Note: the PDK is modified. The flow below ran on IHP SG13G2 with a modified .lib file, in which the cells' delays, pin capacitances and power were randomly rescaled. The results are therefore not those of the original IHP SG13G2. The other PDK files (.lef, .gds, wire RC) are unchanged.

**src/rtl/csa_seq_adder_pkg.sv**
```systemverilog
// Shared definitions for the sequential carry-select adder: slice width,
// controller state encoding and index-width helper.
// Latency: n/a (declarations only). Backpressure: n/a.
package csa_seq_pkg;

  localparam int SLICE_W = 4;

  typedef enum logic [1:0] {
    IDLE = 2'd0,
    RUN  = 2'd1,
    DONE = 2'd2
  } state_e;

  // Slice-index register width. It is never narrower than one bit, so a
  // single-slice build still has a legal index register.
  function automatic int idx_width(input int nslice);
    if (nslice <= 1) return 1;
    return $clog2(nslice);
  endfunction

endpackage

```
**src/rtl/csa_seq_adder_add_slice4.sv**
```systemverilog
// 4-bit carry-select adder slice: both carry-in outcomes are precomputed and ci selects one.
// Latency: combinational. Backpressure: none.
// Ports: x, y = nibble operands; ci = carry in; sum = nibble sum; cout = carry out.
module add_slice4
  import csa_seq_pkg::*;
(
  input  logic [SLICE_W-1:0] x,
  input  logic [SLICE_W-1:0] y,
  input  logic               ci,
  output logic [SLICE_W-1:0] sum,
  output logic               cout
);

  logic [SLICE_W:0] r0;
  logic [SLICE_W:0] r1;

  assign r0 = {1'b0, x} + {1'b0, y};
  assign r1 = {1'b0, x} + {1'b0, y} + {{SLICE_W{1'b0}}, 1'b1};

  assign sum  = ci ? r1[SLICE_W-1:0] : r0[SLICE_W-1:0];
  assign cout = ci ? r1[SLICE_W]     : r0[SLICE_W];

endmodule

```
**src/rtl/csa_seq_adder.sv**
```systemverilog
// Multi-cycle WIDTH-bit adder that reuses one 4-bit carry-select slice for WIDTH/4 cycles.
// Latency: out_valid rises NSLICE edges after the accept edge. Issue interval is at least NSLICE+2.
// Backpressure: in_ready is high only in IDLE. The result is held in DONE until out_ready.
// Ports: clk, rst_n (async, active low); in_valid/in_ready with a, b, cin;
//        out_valid/out_ready with s, co; busy is high in RUN or DONE.
// Optional: defining CSA_SEQ_ADDER_SUB_EN adds op_sub, which selects a - b (co=1 means no borrow).
module csa_seq_adder
  import csa_seq_pkg::*;
#(
  parameter int WIDTH = 16  // multiple of 4 and at least 4
) (
  input  logic             clk,
  input  logic             rst_n,
  input  logic             in_valid,
  output logic             in_ready,
  input  logic [WIDTH-1:0] a,
  input  logic [WIDTH-1:0] b,
  input  logic             cin,
`ifdef CSA_SEQ_ADDER_SUB_EN
  input  logic             op_sub,
`endif
  output logic             out_valid,
  input  logic             out_ready,
  output logic [WIDTH-1:0] s,
  output logic             co,
  output logic             busy
);

  localparam int NSLICE = WIDTH / SLICE_W;
  localparam int IDXW   = idx_width(NSLICE);
  localparam logic [IDXW-1:0] LAST_IDX = IDXW'(NSLICE - 1);

  state_e            state_q, state_d;
  logic [IDXW-1:0]   idx_q, idx_d;
  logic              carry_q, carry_d;
  logic [WIDTH-1:0]  a_q, a_d;
  logic [WIDTH-1:0]  b_q, b_d;
  logic [WIDTH-1:0]  s_q, s_d;
  logic              co_q, co_d;

  logic [SLICE_W-1:0] nib_a;
  logic [SLICE_W-1:0] nib_b;
  logic [SLICE_W-1:0] sl_sum;
  logic               sl_cout;

  // Operand nibble for the slice currently being processed
  assign nib_a = a_q[idx_q*SLICE_W +: SLICE_W];
  assign nib_b = b_q[idx_q*SLICE_W +: SLICE_W];

  add_slice4 u_slice (
    .x    (nib_a),
    .y    (nib_b),
    .ci   (carry_q),
    .sum  (sl_sum),
    .cout (sl_cout)
  );

  always_comb begin
    state_d = state_q;
    idx_d   = idx_q;
    carry_d = carry_q;
    a_d     = a_q;
    b_d     = b_q;
    s_d     = s_q;
    co_d    = co_q;

    case (state_q)
      IDLE: begin
        if (in_valid) begin
          a_d     = a;
          idx_d   = '0;
          state_d = RUN;
`ifdef CSA_SEQ_ADDER_SUB_EN
          // Subtraction is a + ~b + 1. The forced carry replaces cin.
          b_d     = op_sub ? ~b : b;
          carry_d = op_sub ? 1'b1 : cin;
`else
          b_d     = b;
          carry_d = cin;
`endif
        end
      end
      RUN: begin
        // Only the current nibble of s changes. Nibbles not yet processed keep the previous result.
        s_d[idx_q*SLICE_W +: SLICE_W] = sl_sum;
        carry_d = sl_cout;
        idx_d   = idx_q + IDXW'(1);
        if (idx_q == LAST_IDX) begin
          co_d    = sl_cout;
          idx_d   = '0;
          state_d = DONE;
        end
      end
      DONE: begin
        if (out_ready) begin
          state_d = IDLE;
        end
      end
      default: begin
        state_d = IDLE;
      end
    endcase
  end

  always_ff @(posedge clk or negedge rst_n) begin
    if (!rst_n) begin
      state_q <= IDLE;
      idx_q   <= '0;
      carry_q <= 1'b0;
      a_q     <= '0;
      b_q     <= '0;
      s_q     <= '0;
      co_q    <= 1'b0;
    end else begin
      state_q <= state_d;
      idx_q   <= idx_d;
      carry_q <= carry_d;
      a_q     <= a_d;
      b_q     <= b_d;
      s_q     <= s_d;
      co_q    <= co_d;
    end
  end

  assign in_ready  = (state_q == IDLE);
  assign out_valid = (state_q == DONE);
  assign busy      = (state_q == RUN) || (state_q == DONE);
  assign s         = s_q;
  assign co        = co_q;

endmodule

```
**config.mk**
```make
export PLATFORM = ihp-sg13g2
export DESIGN_NAME = csa_seq_adder
export DESIGN_NICKNAME = d
export VERILOG_FILES = /design/src/rtl/csa_seq_adder_pkg.sv /design/src/rtl/csa_seq_adder_add_slice4.sv /design/src/rtl/csa_seq_adder.sv
export SDC_FILE = /design/constraint.sdc
export NUM_CORES = 1
export LEC_CHECK = 0
export ABC_AREA = 1
export BUFFER_PORTS_ARGS = -buffer_cell sg13g2_buf_2
export CORE_ASPECT_RATIO = 0.9
export CORE_MARGIN = 24
export CORE_UTILIZATION = 35
export DETAILED_ROUTE_END_ITERATION = 10
export LIB_FILES = /design/modified/sg13g2_stdcell_typ_1p20V_25C.lib
export PLACE_DENSITY_LB_ADDON = 0.3
export SLEW_MARGIN = 20
export SYNTH_ARGS = -nofsm -noshare
export SYNTH_HDL_FRONTEND = slang
export SYNTH_SLANG_ARGS = --single-unit
export TNS_END_PERCENT = 50
```
**constraint.sdc**
```tcl
create_clock -name clk -period 3 [get_ports clk]
set_clock_uncertainty 0.2 [all_clocks]
set_input_delay 0.6 -clock clk [delete_from_list [all_inputs] [get_ports clk]]
set_output_delay 0.6 -clock clk [all_outputs]
set_load 0.005 [all_outputs]
```
**ihp-sg13g2_excerpts/config.mk**
```make
# Some lines of ihp-sg13g2/config.mk
# A value set with ?= is a default, which the design's own settings replace.
export DONT_USE_CELLS += \
sg13g2_lgcp_1 \
sg13g2_sighold \
sg13g2_slgcp_1 \
sg13g2_dfrbp_2
export IO_PLACER_V ?= Metal2
export IO_PLACER_H ?= Metal3
export MIN_ROUTING_LAYER    ?= Metal2
export MAX_ROUTING_LAYER    ?= Metal5
```
**ihp-sg13g2_excerpts/tech.lef**
```lef
# Some lines of ihp-sg13g2/lef/sg13g2_tech.lef
LAYER Metal1
  TYPE ROUTING ;
  DIRECTION HORIZONTAL ;
  PITCH 0.42 ;
  WIDTH 0.16 ;
END Metal1
LAYER Metal2
  TYPE ROUTING ;
  DIRECTION VERTICAL ;
  PITCH 0.48 ;
  WIDTH 0.20 ;
END Metal2
LAYER Metal3
  TYPE ROUTING ;
  DIRECTION HORIZONTAL ;
  PITCH 0.42 ;
  WIDTH 0.20 ;
END Metal3
LAYER Metal4
  TYPE ROUTING ;
  DIRECTION VERTICAL ;
  PITCH 0.48 ;
  WIDTH 0.20 ;
END Metal4
LAYER Metal5
  TYPE ROUTING ;
  DIRECTION HORIZONTAL ;
  PITCH 0.42 ;
  WIDTH 0.20 ;
END Metal5
# Some lines of ihp-sg13g2/lef/sg13g2_stdcell.lef
SITE CoreSite
  CLASS CORE ;
  SIZE 0.48 BY 3.78 ;
END CoreSite
```
**ihp-sg13g2_excerpts/setRC.tcl**
```tcl
# Some lines of ihp-sg13g2/setRC.tcl
# kohm/um and pF/um, for estimates until the routed wires are extracted.
set_layer_rc -layer Metal2 -resistance 2.53519E-03 -capacitance 1.69121E-04
set_layer_rc -layer Metal3 -resistance 1.54329E-03 -capacitance 1.82832E-04
set_layer_rc -layer Metal4 -resistance 6.31424E-04 -capacitance 1.66454E-04
set_layer_rc -layer Metal5 -resistance 6.84051E-04 -capacitance 8.57431E-05
set_wire_rc -signal -resistance 2.07259E-03 -capacitance 1.73072E-04
set_wire_rc -clock -resistance 2.48603E-03 -capacitance 1.44812E-04
```
**ihp-sg13g2_excerpts/modified/cells.lib**
```liberty
/* Modified .lib (not the original IHP SG13G2 values) */
/* An excerpt, not the whole library; the values are the modified ones that the flow read. It holds,
   for a selection of cell families, the type with the most total area after synthesis of the first
   run. Some cells of the worst setup path after synthesis of the first run are included. Some of
   that path's arcs have their delay table, with only the index points near the path's slews and
   loads. The other tables are samples, cut to their first index points. Other cells, attributes and
   tables are omitted. */
/* /design/modified/sg13g2_stdcell_typ_1p20V_25C.lib (modified) */
library (sg13g2_stdcell_typ_1p20V_25C) {
  delay_model : table_lookup;
  capacitive_load_unit (1,pf);
  leakage_power_unit : "1pW";
  time_unit : "1ns";
  voltage_unit : "1V";
  nom_voltage : 1.2;
  power_lut_template (POWER_7x7ds1) {
    variable_1 : input_transition_time;
    variable_2 : total_output_net_capacitance;
  }
  lu_table_template (TIMING_DELAY_7x7ds1) {
    variable_1 : input_net_transition;
    variable_2 : total_output_net_capacitance;
  }
  power_lut_template (passive_POWER_7x1ds1) {
    variable_1 : input_transition_time;
  }
  cell (sg13g2_a21oi_1) {
    area : 9.072;
    cell_leakage_power : 119.056;
    pin (Y) {
      direction : "output";
      function : "!((A1*A2)+B1)";
      max_capacitance : 0.3;
      timing () {
        related_pin : "A1";
        timing_sense : negative_unate;
        timing_type : combinational;
        cell_rise (TIMING_DELAY_7x7ds1) {
          index_1 ("0.0186, 0.0966");
          index_2 ("0.001, 0.0234, 0.039");
          values ( \
            "0.0914749, 0.348471, 0.524035", \
            "0.141663, 0.411766, 0.588157" \
          );
        }
      }
    }
    pin (A1) {
      direction : "input";
      capacitance : 0.00229058;
      rise_capacitance : 0.0022693;
      fall_capacitance : 0.00231186;
    }
    pin (A2) {
      direction : "input";
      capacitance : 0.00231761;
      rise_capacitance : 0.00235282;
      fall_capacitance : 0.0022824;
    }
    pin (B1) {
      direction : "input";
      capacitance : 0.0021875;
      rise_capacitance : 0.00224109;
      fall_capacitance : 0.00213392;
    }
  }
  cell (sg13g2_and4_1) {
    area : 14.5152;
    cell_leakage_power : 167.1;
    pin (X) {
      direction : "output";
      function : "(A*B*C*D)";
      max_capacitance : 0.3;
      timing () {
        related_pin : "A";
        timing_sense : positive_unate;
        timing_type : combinational;
        cell_rise (TIMING_DELAY_7x7ds1) {
          index_1 ("0.0186, 0.0966");
          index_2 ("0.001, 0.0234, 0.039");
          values ( \
            "0.166123, 0.287109, 0.353638", \
            "0.210036, 0.332023, 0.398434" \
          );
        }
      }
    }
    pin (A) {
      direction : "input";
      capacitance : 0.00227498;
      rise_capacitance : 0.00226214;
      fall_capacitance : 0.00228781;
    }
    pin (B) {
      direction : "input";
      capacitance : 0.00239596;
      rise_capacitance : 0.00242905;
      fall_capacitance : 0.00236286;
    }
    pin (C) {
      direction : "input";
      capacitance : 0.00239154;
      rise_capacitance : 0.00243357;
      fall_capacitance : 0.00234951;
    }
    pin (D) {
      direction : "input";
      capacitance : 0.00239918;
      rise_capacitance : 0.00245028;
      fall_capacitance : 0.00234808;
    }
  }
  cell (sg13g2_buf_16) {
    area : 45.36;
    cell_leakage_power : 789.672;
    pin (X) {
      direction : "output";
      function : "A";
      max_capacitance : 4.8;
      timing () {
        related_pin : "A";
        timing_sense : positive_unate;
        timing_type : combinational;
        cell_rise (TIMING_DELAY_7x7ds1) {
          index_1 ("0.0186, 0.0966, 0.174");
          index_2 ("0.001, 0.3744, 0.624");
          values ( \
            "0.0660441, 0.153332, 0.205324", \
            "0.11046, 0.199156, 0.251038", \
            "0.139271, 0.230345, 0.281998" \
          );
        }
      }
    }
    pin (A) {
      direction : "input";
      capacitance : 0.0156859;
      rise_capacitance : 0.0159489;
      fall_capacitance : 0.0154229;
    }
  }
  cell (sg13g2_dfrbpq_1) {
    area : 48.9888;
    cell_leakage_power : 627.935;
    pin (Q) {
      direction : "output";
      function : "IQ";
      max_capacitance : 0.3;
      timing () {
        related_pin : "CLK";
        timing_sense : non_unate;
        timing_type : rising_edge;
        cell_rise (TIMING_DELAY_7x7ds1) {
          index_1 ("0.0186, 0.0966");
          index_2 ("0.001, 0.0234, 0.039");
          values ( \
            "0.248536, 0.352274, 0.421146", \
            "0.308274, 0.412926, 0.481983" \
          );
        }
      }
    }
    pin (CLK) {
      direction : "input";
      capacitance : 0.00218805;
      rise_capacitance : 0.00234579;
      fall_capacitance : 0.00200402;
      internal_power () {
        rise_power (passive_POWER_7x1ds1) {
          index_1 ("0.0186, 0.0966, 0.174");
          values ( \
            "0.0212099, 0.0204682, 0.0205188" \
          );
        }
      }
    }
    pin (D) {
      direction : "input";
      capacitance : 0.0011215;
      rise_capacitance : 0.00111353;
      fall_capacitance : 0.00112948;
    }
    pin (RESET_B) {
      direction : "input";
      capacitance : 0.00401846;
      rise_capacitance : 0.00402631;
      fall_capacitance : 0.00401192;
    }
    ff (IQ,IQN) {
      clear : "RESET_B'";
      clocked_on : "CLK";
      next_state : "D";
    }
  }
  cell (sg13g2_inv_1) {
    area : 5.4432;
    cell_leakage_power : 36.5419;
    pin (Y) {
      direction : "output";
      function : "!(A)";
      max_capacitance : 0.3;
    }
    pin (A) {
      direction : "input";
      capacitance : 0.00286745;
      rise_capacitance : 0.0029192;
      fall_capacitance : 0.00281571;
    }
  }
  cell (sg13g2_inv_2) {
    area : 7.2576;
    pin (Y) {
      direction : "output";
      function : "!(A)";
      max_capacitance : 0.6;
      timing () {
        related_pin : "A";
        timing_sense : negative_unate;
        timing_type : combinational;
        cell_fall (TIMING_DELAY_7x7ds1) {
          index_1 ("0.0966, 0.174");
          index_2 ("0.001, 0.0468");
          values ( \
            "0.0663831, 0.227463", \
            "0.0833467, 0.293309" \
          );
        }
      }
    }
    pin (A) {
      direction : "input";
      capacitance : 0.00567488;
      rise_capacitance : 0.0057764;
      fall_capacitance : 0.00557335;
    }
  }
  cell (sg13g2_mux2_1) {
    area : 18.144;
    cell_leakage_power : 216.778;
    pin (X) {
      direction : "output";
      function : "(!S*A0)+(S*A1)";
      max_capacitance : 0.3;
      timing () {
        related_pin : "A0";
        timing_sense : positive_unate;
        timing_type : combinational;
        cell_rise (TIMING_DELAY_7x7ds1) {
          index_1 ("0.0186, 0.0966, 0.174");
          index_2 ("0.001, 0.0234");
          values ( \
            "0.0940926, 0.1782", \
            "0.136389, 0.220893", \
            "0.165171, 0.250739" \
          );
        }
      }
      internal_power () {
        related_pin : "S";
        rise_power (POWER_7x7ds1) {
          index_1 ("0.0186, 0.0966, 0.174");
          index_2 ("0.001, 0.0234, 0.039");
          values ( \
            "0.0154305, 0.0160775, 0.0161243", \
            "0.0152752, 0.0158894, 0.0159887", \
            "0.0152222, 0.015716, 0.0158208" \
          );
        }
      }
    }
    pin (A0) {
      direction : "input";
      capacitance : 0.00222444;
      rise_capacitance : 0.00225841;
      fall_capacitance : 0.00219046;
    }
    pin (A1) {
      direction : "input";
      capacitance : 0.00230769;
      rise_capacitance : 0.00234152;
      fall_capacitance : 0.00227386;
    }
    pin (S) {
      direction : "input";
      capacitance : 0.00404025;
      rise_capacitance : 0.00407727;
      fall_capacitance : 0.00400322;
    }
  }
  cell (sg13g2_nand2_1) {
    area : 7.2576;
    cell_leakage_power : 64.9965;
    pin (Y) {
      direction : "output";
      function : "!(A*B)";
      max_capacitance : 0.3;
      internal_power () {
        related_pin : "B";
        rise_power (POWER_7x7ds1) {
          index_1 ("0.0186, 0.0966, 0.174");
          index_2 ("0.001, 0.0234, 0.039");
          values ( \
            "0.00356776, 0.00383761, 0.00379247", \
            "0.00328874, 0.00358863, 0.00359813", \
            "0.00350152, 0.00347584, 0.00354371" \
          );
        }
      }
    }
    pin (A) {
      direction : "input";
      capacitance : 0.00279935;
      rise_capacitance : 0.00283981;
      fall_capacitance : 0.00275889;
    }
    pin (B) {
      direction : "input";
      capacitance : 0.00288878;
      rise_capacitance : 0.00300315;
      fall_capacitance : 0.00277439;
    }
  }
  cell (sg13g2_nand2_2) {
    area : 10.8864;
    pin (Y) {
      direction : "output";
      function : "!(A*B)";
      max_capacitance : 0.6;
      timing () {
        related_pin : "A";
        timing_sense : negative_unate;
        timing_type : combinational;
        cell_rise (TIMING_DELAY_7x7ds1) {
          index_1 ("0.0186, 0.0966");
          index_2 ("0.001, 0.0468");
          values ( \
            "0.0269871, 0.114435", \
            "0.0514429, 0.170745" \
          );
        }
      }
      timing () {
        related_pin : "B";
        timing_sense : negative_unate;
        timing_type : combinational;
        cell_fall (TIMING_DELAY_7x7ds1) {
          index_1 ("0.0966, 0.174, 0.3294");
          index_2 ("0.001, 0.0468");
          values ( \
            "0.0757093, 0.224602", \
            "0.0933587, 0.266248", \
            "0.115418, 0.334621" \
          );
        }
      }
    }
    pin (A) {
      direction : "input";
      capacitance : 0.00542387;
      rise_capacitance : 0.00551369;
      fall_capacitance : 0.00533406;
    }
    pin (B) {
      direction : "input";
      capacitance : 0.00554174;
      rise_capacitance : 0.00577374;
      fall_capacitance : 0.00530973;
    }
  }
  cell (sg13g2_nor2_1) {
    area : 7.2576;
    cell_leakage_power : 57.2172;
    pin (Y) {
      direction : "output";
      function : "!(A+B)";
      max_capacitance : 0.3;
    }
    pin (A) {
      direction : "input";
      capacitance : 0.00212848;
      rise_capacitance : 0.00210853;
      fall_capacitance : 0.00214843;
    }
    pin (B) {
      direction : "input";
      capacitance : 0.00204334;
      rise_capacitance : 0.00209494;
      fall_capacitance : 0.00199174;
    }
  }
  cell (sg13g2_nor2b_2) {
    area : 12.7008;
    pin (Y) {
      direction : "output";
      function : "!(A+!B_N)";
      max_capacitance : 0.6;
      timing () {
        related_pin : "A";
        timing_sense : negative_unate;
        timing_type : combinational;
        cell_rise (TIMING_DELAY_7x7ds1) {
          index_1 ("0.0186, 0.0966");
          index_2 ("0.001, 0.0468, 0.078");
          values ( \
            "0.0479262, 0.260392, 0.401064", \
            "0.0800363, 0.315499, 0.456389" \
          );
        }
      }
    }
    pin (A) {
      direction : "input";
      capacitance : 0.00397016;
      rise_capacitance : 0.00407959;
      fall_capacitance : 0.00386073;
    }
    pin (B_N) {
      direction : "input";
      capacitance : 0.00187633;
      rise_capacitance : 0.00190751;
      fall_capacitance : 0.00184514;
    }
  }
  cell (sg13g2_o21ai_1) {
    area : 9.072;
    cell_leakage_power : 88.648;
    pin (Y) {
      direction : "output";
      function : "!((A1+A2)*B1)";
      max_capacitance : 0.3;
      timing () {
        related_pin : "A1";
        timing_sense : negative_unate;
        timing_type : combinational;
        cell_rise (TIMING_DELAY_7x7ds1) {
          index_1 ("0.0186, 0.0966, 0.174");
          index_2 ("0.001, 0.0234, 0.039");
          values ( \
            "0.114299, 0.382402, 0.565983", \
            "0.163046, 0.437815, 0.621879", \
            "0.194742, 0.485238, 0.669976" \
          );
        }
      }
    }
    pin (A1) {
      direction : "input";
      capacitance : 0.00279839;
      rise_capacitance : 0.00287527;
      fall_capacitance : 0.0027215;
    }
    pin (A2) {
      direction : "input";
      capacitance : 0.0027727;
      rise_capacitance : 0.00292786;
      fall_capacitance : 0.00261754;
    }
    pin (B1) {
      direction : "input";
      capacitance : 0.00266399;
      rise_capacitance : 0.00273868;
      fall_capacitance : 0.0025893;
    }
  }
  cell (sg13g2_or2_1) {
    area : 9.072;
    cell_leakage_power : 71.2349;
    pin (X) {
      direction : "output";
      function : "(A+B)";
      max_capacitance : 0.3;
      timing () {
        related_pin : "A";
        timing_sense : positive_unate;
        timing_type : combinational;
        cell_rise (TIMING_DELAY_7x7ds1) {
          index_1 ("0.0186, 0.0966");
          index_2 ("0.001, 0.0234");
          values ( \
            "0.0665127, 0.144362", \
            "0.110366, 0.188833" \
          );
        }
      }
    }
    pin (A) {
      direction : "input";
      capacitance : 0.00244406;
      rise_capacitance : 0.00243471;
      fall_capacitance : 0.00245341;
    }
    pin (B) {
      direction : "input";
      capacitance : 0.00227415;
      rise_capacitance : 0.00232547;
      fall_capacitance : 0.00222282;
    }
  }
  cell (sg13g2_xnor2_1) {
    area : 14.5152;
    cell_leakage_power : 116.86;
    pin (Y) {
      direction : "output";
      function : "!(A^B)";
      max_capacitance : 0.3;
      timing () {
        related_pin : "A";
        timing_sense : non_unate;
        timing_type : combinational;
        cell_rise (TIMING_DELAY_7x7ds1) {
          index_1 ("0.0186, 0.0966, 0.174");
          index_2 ("0.001, 0.0234, 0.039");
          values ( \
            "0.0886656, 0.303856, 0.450446", \
            "0.133559, 0.35629, 0.503473", \
            "0.161447, 0.401578, 0.550032" \
          );
        }
      }
    }
    pin (A) {
      direction : "input";
      capacitance : 0.00579044;
      rise_capacitance : 0.00582463;
      fall_capacitance : 0.00575626;
    }
    pin (B) {
      direction : "input";
      capacitance : 0.00524096;
      rise_capacitance : 0.0052629;
      fall_capacitance : 0.00521902;
    }
  }
}
```
The following results are with the modified .lib, not the original.
Cells and area after synthesis of the first run, for the excerpt's cell types
{"cell_type": "dfrbpq_1", "n": 54, "total_area_um2": 2645.4}
{"cell_type": "mux2_1", "n": 29, "total_area_um2": 526.2}
{"cell_type": "nand2_1", "n": 38, "total_area_um2": 275.8}
{"cell_type": "nor2_1", "n": 36, "total_area_um2": 261.3}
{"cell_type": "nand2_2", "n": 16, "total_area_um2": 174.2}
{"cell_type": "a21oi_1", "n": 17, "total_area_um2": 154.2}
{"cell_type": "nor2b_2", "n": 11, "total_area_um2": 139.7}
{"cell_type": "inv_1", "n": 17, "total_area_um2": 92.5}
{"cell_type": "o21ai_1", "n": 6, "total_area_um2": 54.4}
{"cell_type": "buf_16", "n": 1, "total_area_um2": 45.4}
{"cell_type": "or2_1", "n": 5, "total_area_um2": 45.4}
{"cell_type": "xnor2_1", "n": 3, "total_area_um2": 43.5}
{"cell_type": "and4_1", "n": 1, "total_area_um2": 14.5}
{"cell_type": "inv_2", "n": 1, "total_area_um2": 7.3}
{"cell_type": "types not in the excerpt (11)", "n": 47, "total_area_um2": 457.2}
{"cell_type": "all cells", "n": 282, "total_area_um2": 4937.0}

Worst setup path after synthesis of the first run, arc by arc
Ideal clock, no wire load.
{"block": "synth_path_start", "path_type": "reg-to-reg", "launch_clk_at_ns": 0.0000}
{"cell_type": "dfrbpq_1", "pins": "CLK->Q", "edges": "rise->rise", "input_transition_ns": 0.0000, "fanout": 5, "load_pF": 0.0238, "cell_delay_ns": 0.3396, "out_arrival_ns": 0.3396}
{"cell_type": "inv_2", "pins": "A->Y", "edges": "rise->fall", "input_transition_ns": 0.1665, "fanout": 3, "load_pF": 0.0109, "cell_delay_ns": 0.1259, "out_arrival_ns": 0.4655}
{"cell_type": "nand2_2", "pins": "A->Y", "edges": "fall->rise", "input_transition_ns": 0.0906, "fanout": 8, "load_pF": 0.0176, "cell_delay_ns": 0.0920, "out_arrival_ns": 0.5574}
{"cell_type": "nor2b_1", "pins": "A->Y", "edges": "rise->fall", "input_transition_ns": 0.0764, "fanout": 1, "load_pF": 0.0022, "cell_delay_ns": 0.0642, "out_arrival_ns": 0.6217}
{"cell_type": "nor2_1", "pins": "A->Y", "edges": "fall->rise", "input_transition_ns": 0.0404, "fanout": 1, "load_pF": 0.0055, "cell_delay_ns": 0.1176, "out_arrival_ns": 0.7393}
{"cell_type": "nand2_2", "pins": "A->Y", "edges": "rise->fall", "input_transition_ns": 0.1047, "fanout": 2, "load_pF": 0.0078, "cell_delay_ns": 0.0900, "out_arrival_ns": 0.8293}
{"cell_type": "nand2_2", "pins": "B->Y", "edges": "fall->rise", "input_transition_ns": 0.0665, "fanout": 4, "load_pF": 0.0139, "cell_delay_ns": 0.0808, "out_arrival_ns": 0.9100}
{"cell_type": "nand3_1", "pins": "C->Y", "edges": "rise->fall", "input_transition_ns": 0.0656, "fanout": 3, "load_pF": 0.0094, "cell_delay_ns": 0.1646, "out_arrival_ns": 1.0746}
{"cell_type": "nor2_2", "pins": "B->Y", "edges": "fall->rise", "input_transition_ns": 0.1376, "fanout": 3, "load_pF": 0.0106, "cell_delay_ns": 0.1498, "out_arrival_ns": 1.2244}
{"cell_type": "nor2b_2", "pins": "B_N->Y", "edges": "rise->rise", "input_transition_ns": 0.1255, "fanout": 2, "load_pF": 0.0088, "cell_delay_ns": 0.2326, "out_arrival_ns": 1.4570}
{"cell_type": "nand2_2", "pins": "B->Y", "edges": "rise->fall", "input_transition_ns": 0.0974, "fanout": 1, "load_pF": 0.0053, "cell_delay_ns": 0.0900, "out_arrival_ns": 1.5470}
{"cell_type": "nand2_2", "pins": "A->Y", "edges": "fall->rise", "input_transition_ns": 0.0489, "fanout": 4, "load_pF": 0.0163, "cell_delay_ns": 0.0699, "out_arrival_ns": 1.6169}
{"cell_type": "nor2b_2", "pins": "A->Y", "edges": "rise->fall", "input_transition_ns": 0.0679, "fanout": 1, "load_pF": 0.0039, "cell_delay_ns": 0.0574, "out_arrival_ns": 1.6743}
{"cell_type": "nor2b_2", "pins": "A->Y", "edges": "fall->rise", "input_transition_ns": 0.0424, "fanout": 1, "load_pF": 0.0011, "cell_delay_ns": 0.0583, "out_arrival_ns": 1.7326}
{"block": "synth_capture", "t_arrival_ns": 1.7326, "required_time_ns": 2.6040, "setup_slack_ns": 0.8714}

The following results are with the modified .lib, not the original.
==> results.toml, run 1 <==
[run_status]
outcome = "finished clean"

[setup_path]
crit_arrival_ns = 2.67
critPathLaunchType = "flop"
crit-reg2reg-launch = "idx_q[1]"
worstPathRequired_ns = 2.89
crit_fanout = 8
endpoint = "s[3]"
end_kind = "flop"
worstPathCellList = "buf_1 -> nand2_2 -> inv_1 -> nand2_1 -> o21ai_1 -> nor2_2 -> xnor2_1 -> nand3_1 -> nand2_2 -> nand2_2 -> nand2_2 -> nor2b_2 -> nor2b_2"
crit_type = "flop to flop"
crit_slowest_cell = "dfrbpq_1"
rr_endpoint = "s[3]"
cp_common_cell = "nand2_2"
reg2reg_depth = 13
max_stage_delay_ns = 0.50
crit_start = "idx_q[1]"
rrSetupSlack_ns = 0.22

[cts]
cts_tree = "built"
clk_path_buf_depth = 2
post-cts-setup-buffers = 0
clk_latency_ns = 0.29
cts_sinks = 54
ctsResizeCount = 0
cts-root-buf = "buf_4"
cts_made_buffers = 9
hold_buffers = 0
htree_levels = 3
cts.clk_slew.worst_paths_ns = 0.06

[global_route]
grt_pass1_vias = 2284
gr-usage-all-layers = 0.04689
grt_pass1_wl_mm = 14.64
grt_max_degree = 9
overflow = 0
antenna_found_initial = 0

[drt]
wl_per_cell_um = 26.12
drt_iter0_drc = 66
routed-wl-metal3_mm = 4.840
dr.pass1.iters = 4
drcViolationCount = 0
wl_metal2_mm = 4.517
drt-total-wl_mm = 9.429
vias = 1990
ant_nets = 0
avgViaCountPerCell = 5.512
wl_metal4_um = 71

[synthesis]
synth_largest_area_cell = "dfrbpq_1"
syn_area_um2 = 4937
synth_seq_area_share = 0.5358
synth.ff_latch_count = 54
synthXorXnorAreaFrac = 0.01176
synth_compound_area_frac = 0.04226
synth_comb_area_leader = "simple AND/OR/NAND/NOR gates"
synth.distinct_cells = 25
synth_nets = 319
synthSimpleGateAreaFrac = 0.2628
synth_area_per_cell_um2 = 17.51
ys_warn_count = 1
netlist_instances = 282
synth_mux_area_frac = 0.1066
synthDominantCellAreaShare = 0.5358
yosys-top-cells-area = "dfrbpq_1 54%, mux2_1 11%, nand2_1 5.6%"

[timing]
holdWs_ns = 0.2737
fanout_violations = 0
hold_violations = 0
fmax_mhz = 359.7
slew_headroom = 0.8332
rsz0062_at_grt = "false"
finalSetupViolCount = 0
period_share = 0.9266
fin_crit_ns = 2.780
fin_setup_tns_ns = 0
drv_slew = 0
timing_worst_slew_pin_value_ns = 0.4181

[finish]
drive_gt1_frac = 0.3047
syn_to_final_growth_pct = 14.41
nNetsFinal = 398
fin_util = 0.4129
final_cells = 361
num_antenna_cells = 0

[floorplanning]
fp-row-count = 29
dieArea_um2 = 27830
tap_cells = 0
ios = 57
dieHeight_um = 160.7
die_w_um = 173.2
core_area_um2 = 13680
start_util = 0.3609

[placement]
place_hpwl_mm = 7.529
finalWeightedCongestion = 0.5100
io_buffers = 56
dp.cells = 349

[run]
drv_cap = 0

[min_path]
worst_hold_path_type = "flop to flop"
==> worst max-delay path, delay by kind of cell (launching register included) <==
family / cells / cell delay (ns)
AO/OA/AOI/OAI: 1 / 0.14
XOR/XNOR: 1 / 0.21
buffers and inverters: 2 / 0.40
flip-flops: 1 / 0.50
AND/OR/NAND/NOR: 9 / 1.13
==> flip-flops by register name (all words and copies together), names as in the netlist <==
name     flops
a_q         16
s           16
b_q         16
carry_q      1
idx_q        2
co           1
state_q      2
==> cells by family (layout without fill, tap and decap cells) <==
kind of cell | Yosys count | count (layout)
xor gates and xnor gates | 4 | 4
AOI/OAI and AO/OA | 23 | 23
buffers and inverters | 25 | 104
and+or+nand+nor | 147 | 147
DFF | 54 | 54
muxes | 29 | 29
==> stage by stage <==
stage	instance area (um2)	worst slack [ns]
after detailed placement	5490	0.2228
after floorplan	4937	0.8714
after CTS	5639	0.1703
after global routing	5648	0.004396
final	5648	0.2201
after global placement	5490	0.3287
==> cell usage in the layout, fill, tap and decap left out, types with 2 or more instances in the layout <==
cell type and n:
buf_2 62, buf_1 14, inv_1 17, nand2b_1 5
nor2b_1 11, nand3_1 11, o21ai_1 6, buf_4 9
nor2b_2 11, mux2_1 29, nand2_2 16, dfrbpq_1 54
nor3_1 2, or2_1 5, xnor2_1 3, nor2_1 36
nand2_1 38, nor2_2 9, a21oi_1 17
==> synth_stat cells, drive strengths merged <==
| master | count |
|---|---|
| xnor2 | 3 |
| nand3 | 11 |
| nand4 | 1 |
| dfrbpq | 54 |
| nor3 | 2 |
| xor2 | 1 |
| inv | 19 |
| mux2 | 29 |
| and4 | 1 |
| nor2b | 22 |
| nand2b | 6 |
| nor2 | 45 |
| buf | 6 |
| a21oi | 17 |
| or2 | 5 |
| nand2 | 54 |
| o21ai | 6 |
==> metal layers <==
metal   part of all wire  vias up  global-route usage
Metal1                 -     1111                   -
Metal2              0.48      863             0.09959
Metal3              0.51       16             0.08869
Metal4            0.0075        0                   0
Metal5                 0        -                   0
==> how the worst min path moves through the flow <==
stage	startpoint	slack, ns	cells past startpoint	to
floorplan	a_q[12]	0.23	1	a_q[12]
global placement	co	0.25	2	co
detailed placement	a_q[12]	0.25	1	a_q[12]
CTS	a_q[12]	0.28	1	a_q[12]
global route	s[10]	0.31	1	s[10]
finish	s[10]	0.27	1	s[10]
==> area by class of cell <==
cell class | count | area, um2
clock buffer | 11 | 148.8
fill | 870 | 8032
sequential | 54 | 2645
multi-input combinational | 203 | 2090
timing repair buffer | 74 | 645.9
inverter | 19 | 117.9
Power of run 1 is left out: the tool's default activity adds up to more than one toggle a clock period on the data nets, which glitch-free logic cannot reach.
==> run 2, diff against run 1 <==
--- a/config.mk
+++ b/config.mk
@@ -5,7 +5,6 @@
 export SDC_FILE = /design/constraint.sdc
 export NUM_CORES = 1
 export LEC_CHECK = 0
-export ABC_AREA = 1
 export BUFFER_PORTS_ARGS = -buffer_cell sg13g2_buf_2
 export CORE_ASPECT_RATIO = 0.9
 export CORE_MARGIN = 24
==> constraint.sdc (replaced) <==
create_clock -name clk -period 2.9 [get_ports clk]
set_clock_uncertainty 0.2 [all_clocks]
set_input_delay 0.58 -clock clk [delete_from_list [all_inputs] [get_ports clk]]
set_output_delay 0.58 -clock clk [all_outputs]
set_load 0.005 [all_outputs]
The following results are with the modified .lib, not the original.
==> run 2 against run 1 <==
Non-clock buffer count unchanged. Synthesized cell count decreased by 37%. Clock-buffer cell count unchanged. Via count decreased by 23%. Largest cell class unchanged. Critical path type unchanged.
==> results.toml, run 2 <==
[run_status]
outcome = "finished clean"

[synthesis]
synth.distinct_cells = 22
synthDominantCellAreaShare = 0.5944
synth.ff_latch_count = 54
synth_area_per_cell_um2 = 25.00
yosys-top-cells-area = "dfrbpq_1 59%, mux2_1 18%, mux4_1 6.8%"
ys.flop_type = "dfrbpq_1"
synth_largest_area_cell = "dfrbpq_1"
syn_area_um2 = 4451
synth_nets = 215
synthTopCellsByCount = "54 x dfrbpq_1, 44 x mux2_1, 9 x nand2_1, 9 x o21ai_1, 8 x mux4_1"
netlist_instances = 178
synth_seq_area_share = 0.5944
ys_warn_count = 1
synth_most_common_cell = "dfrbpq_1"

[timing]
period_share = 0.9036
fmax_mhz = 381.6
fin_setup_tns_ns = 0
holdWs_ns = 0.2730
slew_headroom = 0.8197
fin_crit_ns = 2.620
fanout_violations = 0
finalSetupViolCount = 0
timing_worst_slew_pin_value_ns = 0.4522
drv_slew = 0
hold_violations = 0
rsz0062_at_grt = "false"

[drt]
dr.pass1.iters = 4
drt-total-wl_mm = 7.718
drt_iter0_drc = 55
wl_metal2_mm = 3.574
routed-wl-metal3_mm = 4.095
wl_metal4_um = 48
drcViolationCount = 0
avgViaCountPerCell = 5.984
ant_nets = 0
vias = 1526
wl_per_cell_um = 30.27

[setup_path]
cp.buffers_inverters = 1
crit_fanout = 5
end_kind = "flop"
worstSetupPathDepth = 7
max_stage_delay_ns = 0.41
cp_top_family = "XOR/XNOR gates"
critPathLaunchType = "flop"
worstPathRequired_ns = 2.71
endpoint = "s[11]"
crit_slowest_cell = "dfrbpq_1"
crit_arrival_ns = 2.43
crit-reg2reg-launch = "idx_q[0]"
crit_type = "flop to flop"
crit_start = "idx_q[0]"
worstPathCellList = "buf_1 -> mux4_1 -> xnor2_1 -> nor4_1 -> a21oi_1 -> xnor2_1 -> a21oi_1"
reg2reg_depth = 7
rr_endpoint = "s[11]"
rrSetupSlack_ns = 0.28

[cts]
cts_sinks = 54
clk_path_buf_depth = 2
clk_latency_ns = 0.27
htree_levels = 3
cts_made_buffers = 9
cts_tree = "built"
cts-root-buf = "buf_4"
hold_buffers = 0
cts.clk_slew.worst_paths_ns = 0.06

[finish]
syn_to_final_growth_pct = 15.25
layout_common_cells = "58 x buf_2, 53 x dfrbpq_1, 44 x mux2_1"
num_antenna_cells = 0
seqCellArea_um2 = 2647
multiInputGateArea_um2 = 1657
layout_commonest_cell = "buf_2"
final_area_um2 = 5129
final_cells = 255
drive_gt1_frac = 0.2667
fillers = 731
nNetsFinal = 292

[placement]
place_hpwl_mm = 6.204
dp.cells = 244
finalWeightedCongestion = 0.5269
io_buffers = 56
dpl_cell_area_um2 = 4979

[run]
drv_cap = 0

[floorplanning]
dieArea_um2 = 25860
start_util = 0.3678
tap_cells = 0
dieHeight_um = 155.0
ios = 57
core_area_um2 = 12100
die_w_um = 166.9
fp-row-count = 27

[min_path]
worst_hold_path_type = "flop to flop"

[global_route]
grt_max_degree = 9
gr-usage-all-layers = 0.04163
grt_pass1_vias = 1781
overflow = 0
antenna_found_initial = 0
grt_pass1_wl_mm = 11.79
==> run 2: cell count changes in the layout (fill, tap and decap cells not counted), moves of 6 or more <==
cell / before / now
nand2_1: 38 / 9
nor2_1: 36 / 7
nand3_1: 11 / 5
a21oi_1: 17 / 6
inv_1: 17 / 7
nor2_2: 9 / 0
nor2b_1: 11 / 1
nand2_2: 16 / 0
mux4_1: 0 / 8
nor2b_2: 11 / 0
mux2_1: 29 / 44
==> run 2: logic make-up (layout without fill, tap and decap cells) <==
family,after synthesis,count (layout),share of synthesized area
AND/OR/NAND/NOR,30,30,0.05626
AO/OA/AOI/OAI,19,19,0.04197
buffers and inverters,15,92,0.03343
multiplexers,52,52,0.2479
XOR/XNOR,8,8,0.02609
flip-flops,54,54,0.5944
==> run 2: repair_timing <==
| item | CTS | global route |
|---|---|---|
| setup buffers | 0 | 0 |
| resized for setup | 0 | 1 |
| hold endpoints to repair | 0 | 0 |
| endpoints found under the setup margin | 0 | 6 |
==> run 2: how the worst min path moves through the flow <==
stage | slack, ns | from | endpoint | cells past startpoint
2_1_floorplan | 0.24 | b_q[5] | b_q[5] | 1
3_3_place_gp | 0.25 | a_q[3] | a_q[3] | 1
3_5_place_dp | 0.26 | s[8] | s[8] | 1
4_1_cts | 0.28 | s[8] | s[8] | 1
5_1_grt | 0.30 | b_q[10] | b_q[10] | 1
6_report | 0.27 | b_q[0] | b_q[0] | 1
==> run 2: metrics by stage <==
step / util / setup slack (ns)
after CTS: 0.4238 / 0.1527
after floorplan: - / 0.6045
final: 0.4239 / 0.2796
after global placement: 0.4115 / 0.3083
after global routing: 0.4239 / 0.02261
after detailed placement: 0.4115 / 0.1986
==> run 2: layout make-up <==
cell class	instances	area share
sequential	54	0.5161
timing repair buffer	74	0.1245
clock buffer	11	0.02901
multi-input combinational	109	0.3230
inverter	7	0.007428
==> run 2: per-layer routing <==
layer / GRT usage / vias to the layer above / share of wire
Metal5: 0 / - / 0
Metal4: 0 / 0 / 0.0062
Metal3: 0.07865 / 8 / 0.53
Metal2: 0.08857 / 675 / 0.46
Metal1: - / 843 / -
Power of run 2 is left out for the same reason.
==> run 3, diff against run 2 <==
--- a/config.mk
+++ b/config.mk
@@ -11,7 +11,7 @@
 export CORE_UTILIZATION = 35
 export DETAILED_ROUTE_END_ITERATION = 10
 export LIB_FILES = /design/modified/sg13g2_stdcell_typ_1p20V_25C.lib
-export PLACE_DENSITY_LB_ADDON = 0.3
+export PLACE_DENSITY = 0.66
 export SLEW_MARGIN = 20
 export SYNTH_ARGS = -nofsm -noshare
 export SYNTH_HDL_FRONTEND = slang
The following results are with the modified .lib, not the original.
==> run 3 against run 2 <==
Sequential share of layout area shrank 0.073 points. Core utilization grew 0.060 points. Fmax grew 1.6%. Critical endpoint unchanged. First-iteration DRC count shrank 24%. Cell area grew 0.14%. Via count grew 1.8%. Sequential cell count is the same. Cell count grew 0.39%.
==> results.toml, run 3 (synthesis results as in run 2) <==
[run_status]
outcome = "finished clean"

[floorplanning]
ios = 57
tap_cells = 0
fp-row-count = 27
core_area_um2 = 12100
dieHeight_um = 155.0
dieArea_um2 = 25860
die_w_um = 166.9
start_util = 0.3678

[drt]
vias = 1553
drt-total-wl_mm = 7.676
avgViaCountPerCell = 6.066
drt_iter0_drc = 42
dr.pass1.iters = 4
drcViolationCount = 0
wl_per_cell_um = 29.98
ant_nets = 0

[setup_path]
end_kind = "flop"
crit_arrival_ns = 2.40
crit_fanout = 6
reg2reg_depth = 7
crit_type = "flop to flop"
critPathLaunchType = "flop"
worstPathRequired_ns = 2.72

[timing]
rsz0062_at_grt = "false"
period_share = 0.8895
finalSetupViolCount = 0
drv_slew = 0
fanout_violations = 0
fin_setup_tns_ns = 0
timing_worst_slew_pin_value_ns = 0.4412
slew_headroom = 0.8240
fin_crit_ns = 2.580
hold_violations = 0
fmax_mhz = 387.7

[finish]
nNetsFinal = 293
layout_common_cells = "58 x buf_2, 53 x dfrbpq_1, 44 x mux2_1"
seqCellArea_um2 = 2647
syn_to_final_growth_pct = 15.41
num_antenna_cells = 0
multiInputGateArea_um2 = 1657
layout_commonest_cell = "buf_2"
drive_gt1_frac = 0.2656
fillers = 707

[global_route]
antenna_found_initial = 0
grt_pass1_vias = 1792
grt_max_degree = 9
grt_pass1_wl_mm = 11.75
gr-usage-all-layers = 0.04182
overflow = 0

[cts]
ctsResizeCount = 0
cts_made_buffers = 9
post-cts-setup-buffers = 0
clk_latency_ns = 0.28
cts_sinks = 54
cts.clk_slew.worst_paths_ns = 0.05
clk_path_buf_depth = 2
htree_levels = 3
hold_buffers = 0
cts_tree = "built"
cts-root-buf = "buf_4"

[placement]
io_buffers = 56
place_hpwl_mm = 6.351
finalWeightedCongestion = 0.5191

[min_path]
hold_depth = 2
worst_hold_path_type = "flop to flop"

[run]
drv_cap = 0
==> run 3: cell types whose count changed in the layout (fill, tap and decap cells not counted) <==
cell,change
buf_1,+1
==> run 3: routing by layer <==
metal | wire length (um) | global-route usage | vias up
Metal2 | 3431 | 0.08526 | 704
Metal4 | 22 | 0 | 0
Metal1 | - | - | 845
Metal3 | 4222 | 0.08185 | 4
Metal5 | 0 | 0 | -
==> run 3: through the flow <==
stage / setup slack (ns) / std cells / hold WS, ns / util / instance area [um2]
global placement: 0.3034 / 245 / 0.2469 / 0.4121 / 4986
floorplan: 0.6045 / 178 / 0.2384 / - / 4451
finish: 0.3204 / 256 / 0.2642 / 0.4245 / 5137
detailed placement: 0.2109 / 245 / 0.2503 / 0.4121 / 4986
global route: 0.1307 / 256 / 0.2838 / 0.4245 / 5137
CTS: 0.1797 / 256 / 0.2751 / 0.4244 / 5135
==> run 3: area by class of cell <==
cell class,count,area share
multi-input combinational,109,0.3225
sequential,54,0.5154
clock buffer,11,0.02897
timing repair buffer,75,0.1258
inverter,7,0.007418
==> run 3: final timing paths <==
kind	start	end	slack (ns)
min in group asynchronous	rst_n	a_q[9]	0.42
max reg2reg	idx_q[0]	s[11]	0.32
max in group asynchronous	rst_n	s[13]	1.49
min reg2reg	co	co	0.26
max	idx_q[0]	s[11]	0.32
min	co	co	0.26
==> run 3: critical path, cell delays in order (launching register included) <==
cell	delay (ns)
dfrbpq_1	0.44
buf_1	0.20
mux4_1	0.23
xnor2_1	0.24
nor4_1	0.32
a21oi_1	0.19
xnor2_1	0.29
a21oi_1	0.21
Power of run 3 is left out for the same reason.
